<file path="config.mk">
export PLATFORM = asap7
export DESIGN_NAME = serial_depacketizer
export DESIGN_NICKNAME = d
export VERILOG_FILES = /design/src/rtl/serial_depacketizer.sv
export SDC_FILE = /design/constraint.sdc
export NUM_CORES = 1
export LEC_CHECK = 0
export BUFFER_PORTS_ARGS = -buffer_cell BUFx2_ASAP7_75t_R
export CAP_MARGIN = 20
export CORE_UTILIZATION = 35
export CORNER = TC
export CTS_CLUSTER_SIZE = 28
export DETAILED_ROUTE_END_ITERATION = 8
export GPL_ROUTABILITY_DRIVEN = 0
export PLACE_DENSITY = 0.63
export SYNTH_ARGS = -nofsm -noshare
export SYNTH_HDL_FRONTEND = slang
export SYNTH_SLANG_ARGS = --single-unit
</file>
<file path="constraint.sdc">
# times in ps, capacitances in fF
create_clock -name clk -period 470 [get_ports clk]
set_input_delay 47 -clock clk [delete_from_list [all_inputs] [get_ports clk]]
set_output_delay 47 -clock clk [all_outputs]
set_load 1 [all_outputs]
</file>
<file path="src/rtl/serial_depacketizer.sv">
// serial_depacketizer
//   Receive side of the serial link. Watches serial_in for 10-bit frames
//   (start=0, DATA_W data bits LSB first, stop=1), recovers each data word and
//   presents it through a one-deep valid/ready holding register. A bad stop bit
//   raises a one-cycle frame_err; a good frame that finds the holding register
//   full (and not draining) raises a one-cycle overrun and is dropped.
//
// Ports
//   clk        in   system clock, rising edge
//   rst_n      in   asynchronous active-low reset
//   serial_in  in   serial line, idles high
//   rx_ready   in   downstream ready
//   rx_data    out  recovered word, held while rx_valid=1
//   rx_valid   out  holding register full
//   rx_busy    out  frame reception in progress (state != IDLE)
//   frame_err  out  one-cycle pulse, stop bit sampled low
//   overrun    out  one-cycle pulse, good frame lost to a full holding register
//   dbg_state  out  current FSM state, for observation only
//
// Configuration
//   RX_SYNC_EN  when defined, serial_in passes through a 2-flop synchronizer
//               (reset value 1); every sample point moves 2 cycles later.
//
// Handshake: a word transfers on every cycle where rx_valid & rx_ready are both
// high. rx_data never changes while rx_valid=1 and rx_ready=0; a word finishing
// on the same cycle as a transfer replaces the old one and rx_valid stays high.
module serial_depacketizer #(
  parameter int CLKS_PER_BIT = 1,
  parameter int DATA_W       = 8
) (
  input  logic              clk,
  input  logic              rst_n,
  input  logic              serial_in,
  input  logic              rx_ready,
  output logic [DATA_W-1:0] rx_data,
  output logic              rx_valid,
  output logic              rx_busy,
  output logic              frame_err,
  output logic              overrun,
  output logic [1:0]        dbg_state
);

  localparam int HALF = (CLKS_PER_BIT - 1) / 2;
  localparam int CW   = $clog2(CLKS_PER_BIT + 1);
  localparam int BW   = $clog2(DATA_W + 1);

  typedef enum logic [1:0] {IDLE, START, DATA, STOP} state_e;

  state_e            state_q, state_d;
  logic [CW-1:0]     cnt_q, cnt_d;
  logic [BW-1:0]     bit_q, bit_d;
  logic [DATA_W-1:0] shift_q, shift_d;
  logic [DATA_W-1:0] data_q, data_d;
  logic              valid_q, valid_d;
  logic              armed_q, armed_d;
  logic              ferr_q, ferr_d;
  logic              ovr_q, ovr_d;
  logic              line;
  logic              drain;
  logic              wrap;

`ifdef RX_SYNC_EN
  logic [1:0] sync_q;

  always_ff @(posedge clk or negedge rst_n) begin
    if (!rst_n) sync_q <= 2'b11;
    else        sync_q <= {sync_q[0], serial_in};
  end

  assign line = sync_q[1];
`else
  assign line = serial_in;
`endif

  assign drain = valid_q & rx_ready;
  assign wrap  = (cnt_q == CW'(CLKS_PER_BIT - 1));

  always_comb begin
    state_d = state_q;
    cnt_d   = cnt_q;
    bit_d   = bit_q;
    shift_d = shift_q;
    data_d  = data_q;
    valid_d = valid_q;
    armed_d = armed_q;
    ferr_d  = 1'b0;
    ovr_d   = 1'b0;

    if (drain) valid_d = 1'b0;

    case (state_q)
      IDLE: begin
        // armed only after the line has been seen high, so a held-low break
        // cannot be mistaken for a stream of start bits
        if (line) begin
          armed_d = 1'b1;
        end else if (armed_q) begin
          if (HALF == 0) begin
            state_d = DATA;
            cnt_d   = '0;
          end else begin
            state_d = START;
            cnt_d   = CW'(1);
          end
        end
      end
      START: begin
        if (cnt_q == CW'(HALF)) begin
          cnt_d   = '0;
          state_d = line ? IDLE : DATA;  // high at mid-start is a glitch
        end else begin
          cnt_d = cnt_q + CW'(1);
        end
      end
      DATA: begin
        if (wrap) begin
          cnt_d   = '0;
          shift_d = {line, shift_q[DATA_W-1:1]};
          if (bit_q == BW'(DATA_W - 1)) begin
            bit_d   = '0;
            state_d = STOP;
          end else begin
            bit_d = bit_q + BW'(1);
          end
        end else begin
          cnt_d = cnt_q + CW'(1);
        end
      end
      STOP: begin
        if (wrap) begin
          cnt_d   = '0;
          state_d = IDLE;
          if (line) begin
            if (!valid_q || drain) begin
              data_d  = shift_q;
              valid_d = 1'b1;
            end else begin
              ovr_d = 1'b1;
            end
          end else begin
            ferr_d  = 1'b1;
            armed_d = 1'b0;
          end
        end else begin
          cnt_d = cnt_q + CW'(1);
        end
      end
      default: state_d = IDLE;
    endcase
  end

  always_ff @(posedge clk or negedge rst_n) begin
    if (!rst_n) begin
      state_q <= IDLE;
      cnt_q   <= '0;
      bit_q   <= '0;
      shift_q <= '0;
      data_q  <= '0;
      valid_q <= 1'b0;
      armed_q <= 1'b0;
      ferr_q  <= 1'b0;
      ovr_q   <= 1'b0;
    end else begin
      state_q <= state_d;
      cnt_q   <= cnt_d;
      bit_q   <= bit_d;
      shift_q <= shift_d;
      data_q  <= data_d;
      valid_q <= valid_d;
      armed_q <= armed_d;
      ferr_q  <= ferr_d;
      ovr_q   <= ovr_d;
    end
  end

  assign rx_data   = data_q;
  assign rx_valid  = valid_q;
  assign rx_busy   = (state_q != IDLE);
  assign frame_err = ferr_q;
  assign overrun   = ovr_q;
  assign dbg_state = state_q;

endmodule

</file>
==> out/metrics.csv, run 1 <==
metric,value,unit
outcome,finished clean,
drive_above_1_share,21.0,%
ys_ff_latch,26,
setup_viol,0,
num_antenna_cells,0,
grt_usage,4.56,%
fin_skew,4.25,ps
vias,1034,
holdBufCountCts,0,
ys_warn_count,1,
nNetsFinal,148,
maxCapViolCount,0,
route.detailed.drc,0,
cts_tree,built,
wl_per_cell,1.40,microns
drtAntennaViolNets,0,
synth_area,17.5,sq um
slew_violations,0,
post-dp-hpwl,206,microns
cts_buffers,3,
syn_inst,104,
nFillCells,239,
finalCritPeriodShare,60.8,%
wl_m4,22,microns
dr.pass1.iters,2,
clk_path_buf_depth,2,
seq_area_frac_synth,56.3,%
placed_area,20.4,sq um
gr-total-overflow,0,
num_rows,25,
multi_input_area,5.85,sq um
final_area,20.7,sq um
fin_tns_setup,0,ps
ctsHtreeMaxLevel,1,
fmax,3500,MHz
grt_pass1_wl,464,microns
first_global_vias,955,
crit_path_start_kind,register,
ir_drop,1950,uV
drtIter0Drc,32,
postSynthAreaPerCell,0.168,sq um
cts-resized-gates,0,
cp-end-kind,output pin,
pre_cts_slack,210,ps
critPathMaxFanout,11,
cp.required,423,ps
cts_setup_buffers,0,
clkSinkCount,26,
power.leakage,0.0127,uW
syn2layout_area_growth,18.6,%
fp.dieH,9.07,microns
p_total,280,uW
coreArea,47.4,sq um
seqCellArea,9.86,sq um
clk_pin_slew,43,ps
fin_ws,184,ps
drt_wl_total,271,microns
rsz0062_at_grt,false,
worst_pin_slew,166,ps
wl_m3,127,microns
num_io_pins,18,
die_w,9.07,microns
hold_violations,0,
yosysUniqueCellTypes,26,
fin_crit,286,ps
hold_class,input pin to async pin,
grt_start_max_net_pins,27,
start_util,36.9,%
crit_type,register to output pin,
powerDensity,13500,mW/mm^2
viasPerCell,5.36,
cts-root-buf,BUFx2,
wirelength_m2,110,microns
critical_path_arrival,239,ps
maxSlewHeadroom,48.0,%
die_area,82.3,sq um
clk_latency,50,ps
final_cell_mix,"DFFASRHQNx1, TIEHIx1, BUFx2",
io_buffer_count,17,
==> cells in the mapped netlist, drive strengths merged <==
library cell	count	area (sq um)
OR3	2	0.175
NOR2	3	0.321
INV	16	0.816
XOR2	3	0.496
NAND2	2	0.233
OR5	1	0.117
OAI21	1	0.117
AO21	3	0.262
AND2	1	0.146
TIEHI	1	0.0437
BUF	7	0.933
OR2	1	0.0875
AND4	8	0.816
DFFASRHQN	26	9.86
OA21	1	0.102
AOI21	17	1.98
OR4	2	0.204
AND3	9	0.787
==> path summary, 6_finish.rpt <==
check / cells after the start / slack (ps) / end / start
max: 2 / 184 / dbg_state[1] / dbg_state[1]
min reg2reg: 1 / 56 / rx_data[3] / rx_data[3]
max reg2reg: 2 / 205 / rx_data[0] / dbg_state[0]
min: 1 / 5 / bit_q[2] / rst_n
min in group clk: 3 / 21 / overrun / rx_ready
max in group asynchronous: 1 / 436 / shift_q[1] / rst_n
==> state kept, by name (all words and copies together), names as in the netlist <==
| name | count |
|---|---|
| rx_data | 8 |
| shift_q | 8 |
| bit_q | 4 |
| dbg_state | 2 |
| armed_q | 1 |
| frame_err | 1 |
| overrun | 1 |
| rx_valid | 1 |
==> kinds of logic (layout without fill, tap and decap cells) <==
| family | Yosys count | after routing | synth area share [%] |
|---|---|---|---|
| AND/OR/NAND/NOR | 29 | 29 | 16.5 |
| flip-flops | 26 | 26 | 56.3 |
| buffers and inverters | 23 | 37 | 10.0 |
| AO/OA/AOI/OAI | 22 | 22 | 14.1 |
| XOR/XNOR | 3 | 3 | 2.83 |
| other | 1 | 26 | 0.250 |
==> metrics by stage <==
step	cells	utilization (%)	hold slack, ps
3_3_place_gp	189	43.0	57.6
5_1_grt	193	43.8	4.86
3_5_place_dp	189	43.0	59.1
2_1_floorplan	129	-	25.8
4_1_cts	193	43.8	6.43
6_report	193	43.8	5.04
==> layout make-up <==
type	instances	share of cell area, %
Sequential cell	26	47.5
Multi-Input combinational cell	54	28.2
Tap cell	50	7.03
Timing Repair Buffer	17	5.97
Tie cell	26	5.48
Inverter	16	3.94
Clock buffer	4	1.90
==> where the power goes <==
part	switching (uW)	leakage (uW)	internal [uW]
clock	19.4	0.000443	13.8
combinational	54.3	0.00749	54.2
sequential	33.7	0.00474	105
==> critical path: stages (launching register included) <==
cell and delay (ps):
DFFASRHQNx1 105, INVx2 50, BUFx2 32
==> layer usage <==
layer / track usage, % / part of all wire, %
M2: 10.3 / 41
M5: 2.60 / 4.4
M3: 8.26 / 47
M4: 1.34 / 8.1
M6: 0 / 0
M7: 0 / 0
Note: power is estimated with default switching activity, not from simulation.
==> inputs of run 2 (changes only) <==
Settings changed: ABC_AREA from default to 1, PLACE_DENSITY 0.63 to 0.64.
Clock period 470 ps to 255 ps, I/O delays scaled along.
==> out/metrics.csv, run 2 <==
metric,value,unit
nNetsFinal,170,
syn_inst,120,
route.detailed.drc,0,
holdBufCountCts,2,
finalCritPeriodShare,93.5,%
hold_class,input pin to async pin,
viasPerCell,5.02,
synth_area_leaders,"DFFASRHQNx1, NOR2x1, NOR3x1",
pre_cts_slack,27.6,ps
coreArea,50.8,sq um
setup_viol,0,
wl_m3,144,microns
synth.most_common_cell,DFFASRHQNx1,
critPathTopFamily,flip-flops,
placed_area,22.1,sq um
clk_path_buf_depth,2,
ys_top_cells_by_count,"DFFASRHQNx1, INVx1, NOR2x1",
clkSinkCount,26,
post-dp-hpwl,208,microns
vias,1089,
dr.pass1.iters,2,
r2r-end,rx_data[4],
path_buf_inv,1,
rsz0062_at_grt,false,
clk_pin_slew,44,ps
p_total,512,uW
num_antenna_cells,0,
reg2reg_depth,4,
crit_path_start_kind,register,
clk_latency,50,ps
syn2layout_area_growth,21.2,%
yosysTopAreaCell,DFFASRHQNx1,
cp_num_cells,2,
cts-root-buf,BUFx2,
rrSetupSlack,22,ps
first_global_vias,1040,
synth_top_area_share,52.8,%
grt_usage,4.15,%
cts_buffers,3,
gr-total-overflow,0,
cp_slowest_stage_delay,102,ps
start_util,36.7,%
cts_setup_buffers,0,
crit_start,dbg_state[1],
fin_skew,4.64,ps
io_buffer_count,17,
hold_slack,-0.422,ps
grt_pass1_wl,462,microns
synth_area,18.7,sq um
power.leakage,0.0128,uW
slowest_stage,DFFASRHQNx1,
fin_tns_setup,0,ps
crit_end,rx_busy,
final_cell_mix,"DFFASRHQNx1, TIEHIx1, INVx1",
die_w,9.30,microns
violations,negative hold slack,
drtAntennaViolNets,0,
wirelength_m2,97,microns
cp_cell_sequence,NAND2x1 > BUFx2,
crit_type,register to output pin,
fp.dieH,9.30,microns
async_reset_ff_share,100,%
ys_warn_count,1,
maxSlewHeadroom,64.5,%
wl_m4,14,microns
fin_crit,238,ps
final_area,22.6,sq um
wl_per_cell,1.27,microns
critPathMaxFanout,6,
grt_start_max_net_pins,27,
cts_tree,built,
cp-end-kind,output pin,
postSynthAreaPerCell,0.156,sq um
cp.required,230,ps
ir_drop,3820,uV
slew_violations,0,
seq_area_frac_synth,52.8,%
r2r-start,dbg_state[1],
ys.flop_type,DFFASRHQNx1,
yosysUniqueCellTypes,21,
maxCapViolCount,0,
cts-resized-gates,0,
worst_pin_slew,114,ps
drt_wl_total,276,microns
ys_ff_latch,26,
ctsHtreeMaxLevel,1,
powerDensity,22700,mW/mm^2
num_rows,26,
outcome,"complete, but fails checks",
critical_path_arrival,213,ps
fin_ws,16.7,ps
num_io_pins,18,
die_area,86.5,sq um
fmax,4200,MHz
drtIter0Drc,24,
nFillCells,271,
drive_above_1_share,21.8,%
hold_violations,1,
run 2: cell count changes after synthesis, sizes merged, moves of 2 or more:
cell / change
AOI21: -7
AND4: -7
INV: +10
BUF: -3
NOR3: +9
AO21: +6
AND3: -9
OR4: -2
NOR2: +19
run 2: cell families after synthesis:
group	count (synthesis)	synth area share, %
buffers and inverters	30	9.30
AND/OR/NAND/NOR	39	23.1
other	1	0.234
AO/OA/AOI/OAI	21	11.9
XOR/XNOR	3	2.66
flip-flops	26	52.8
run 2: area by class of cell:
type | instances | area [sq um] | area share [%]
clock buffers | 4 | 0.394 | 1.74
multi-input cells | 63 | 7.03 | 31.1
tie cells | 26 | 1.14 | 5.03
inverters | 26 | 1.21 | 5.35
flip-flops and latches | 26 | 9.86 | 43.6
well taps | 52 | 1.52 | 6.71
repair buffers | 20 | 1.47 | 6.51
run 2: worst min-delay path by stage:
stage / start / endpoint / slack (ps)
final: rst_n / rx_data[4] / -0.4
after global routing: rst_n / shift_q[3] / 0.5
after CTS: rst_n / rx_data[4] / 0.3
after detailed placement: rst_n / rx_data[4] / 49
after global placement: rst_n / rx_data[4] / 48
after floorplan: rst_n / armed_q / 4
run 2: stage by stage:
| step | hold slack, ps | std cells | util [%] |
|---|---|---|---|
| 2_1_floorplan | 4.34 | 145 | - |
| 3_3_place_gp | 47.6 | 211 | 43.5 |
| 3_5_place_dp | 48.6 | 211 | 43.5 |
| 4_1_cts | 0.334 | 217 | 44.5 |
| 5_1_grt | 0.509 | 217 | 44.5 |
| 6_report | -0.422 | 217 | 44.5 |
run 2: routing by layer:
metal | track usage (%) | vias to the layer above | part of all wire, %
M7 | 0 | - | 0
M6 | 0 | 0 | 0
M5 | 2.84 | 0 | 7.2
M4 | 0.703 | 17 | 5.1
M3 | 8.69 | 43 | 52
M2 | 8.03 | 602 | 35
M1 | - | 427 | -
run 2: where the power goes:
part | total, uW | switching, uW | internal (uW) | leakage [uW]
Clock | 61.4 | 36.1 | 25.4 | 0.000443
Sequential | 220 | 37.9 | 182 | 0.00437
Combinational | 231 | 129 | 102 | 0.00795
==> inputs of run 3 (changes only) <==
Settings changed: ABC_CLOCK_PERIOD_IN_PS from default to 255, REMOVE_ABC_BUFFERS from default to 1, TNS_END_PERCENT from default to 10.
==> out/metrics.csv, run 3 (same netlist as run 2, synthesis figures left out) <==
metric,value,unit
setup_viol,0,
num_io_pins,18,
fp.dieH,9.30,microns
busiest_layer,M2,
final_cell_count_no_fill,216,
drive_above_1_share,21.3,%
p_total,497,uW
crit_start,dbg_state[1],
die_area,86.5,sq um
maxSlewHeadroom,64.7,%
fin_crit,235,ps
slew_violations,0,
nNetsFinal,170,
post-dp-hpwl,204,microns
crit_path_start_kind,register,
num_rows,26,
drtIter0Drc,27,
io_buffer_count,17,
cts_setup_buffers,0,
crit_type,register to output pin,
worst_pin_slew,113,ps
critPathMaxFanout,6,
wl_per_cell,1.25,microns
cts-root-buf,BUFx2,
drt_wl_total,271,microns
rsz0062_at_grt,false,
slowest_stage,DFFASRHQNx1,
clkSinkCount,26,
use_m4,1.73,%
critical_path_arrival,209,ps
rrSetupSlack,27,ps
cp.required,230,ps
place_inst,211,
grtUsagem3,8.22,%
viasPerCell,4.97,
grt_usage,4.21,%
powerDensity,22100,mW/mm^2
r2r-start,dbg_state[1],
cp_slowest_stage_delay,101,ps
drtAntennaViolNets,0,
cp-end-kind,output pin,
start_util,36.7,%
hold_class,input pin to async pin,
placed_area,22.1,sq um
fin_skew,5.29,ps
coreArea,50.8,sq um
outcome,finished clean,
cts-resized-gates,0,
clk_latency,50,ps
finalCritPeriodShare,92.0,%
gr-total-overflow,0,
route.detailed.drc,0,
die_w,9.30,microns
hold_violations,0,
ctsHtreeMaxLevel,1,
num_antenna_cells,0,
grt_pass1_wl,473,microns
reg2reg_depth,4,
dr.pass1.iters,2,
final_cell_mix,"DFFASRHQNx1, TIEHIx1, INVx1",
clk_pin_slew,41,ps
cp_cell_sequence,NAND2x1 > BUFx2,
maxCapViolCount,0,
first_global_vias,1022,
syn2layout_area_growth,20.2,%
grt_start_max_net_pins,27,
fmax,4260,MHz
cts_tree,built,
clk_path_buf_depth,2,
critPathTopFamily,flip-flops,
vias,1073,
path_buf_inv,1,
cts_buffers,3,
fin_tns_setup,0,ps
grt_util_m2,9.57,%
power.leakage,0.0125,uW
r2r-end,rx_data[1],
final_area,22.4,sq um
ir_drop,3850,uV
==> run 3: cell count changes in the layout (fill, tap and decap cells not counted), sizes merged <==
cell  previous run  this run
BUF             24        23
==> run 3: layout make-up <==
type	count	area [sq um]
fillers	272	28.4
tie cells	26	1.14
flip-flops and latches	26	9.86
multi-input cells	63	7.03
clock buffers	3	0.219
repair buffers	20	1.47
well taps	52	1.52
inverters	26	1.21
==> run 3: how the worst max path moves through the flow <==
stage	endpoint	cells past startpoint	slack, ps
2_1_floorplan	dbg_state[0]	3	43
3_3_place_gp	rx_data[2]	4	35
3_5_place_dp	rx_data[1]	4	30
4_1_cts	rx_busy	2	19
5_1_grt	rx_busy	2	12
6_report	rx_busy	2	20
==> run 3: per-stage QoR <==
step | utilization, % | worst slack, ps | hold WS, ps
after floorplan | - | 42.8 | 4.34
after global placement | 43.5 | 35.2 | 47.7
after detailed placement | 43.5 | 30.3 | 48.1
after CTS | 44.2 | 18.6 | 1.68
after global routing | 44.2 | 12.3 | 2.76
final | 44.2 | 20.4 | 1.14
==> run 3: per-layer routing <==
metal,up-vias,routed length (microns)
M1,424,-
M2,601,115
M3,41,132
M4,7,19
M5,0,3
M6,0,0
M7,-,0
==> run 3: timing repair <==
item,in CTS,in global routing
hold endpoints to repair,27,0
endpoints found under the setup margin,0,0
hold buffers,2,0
==> run 3: power breakdown <==
part           switching, uW  leakage, uW  internal [uW]
Combinational            129      0.00795            102
Clock                   33.7     0.000205           12.4
Sequential              37.3      0.00437            182
Total                    200       0.0125            297
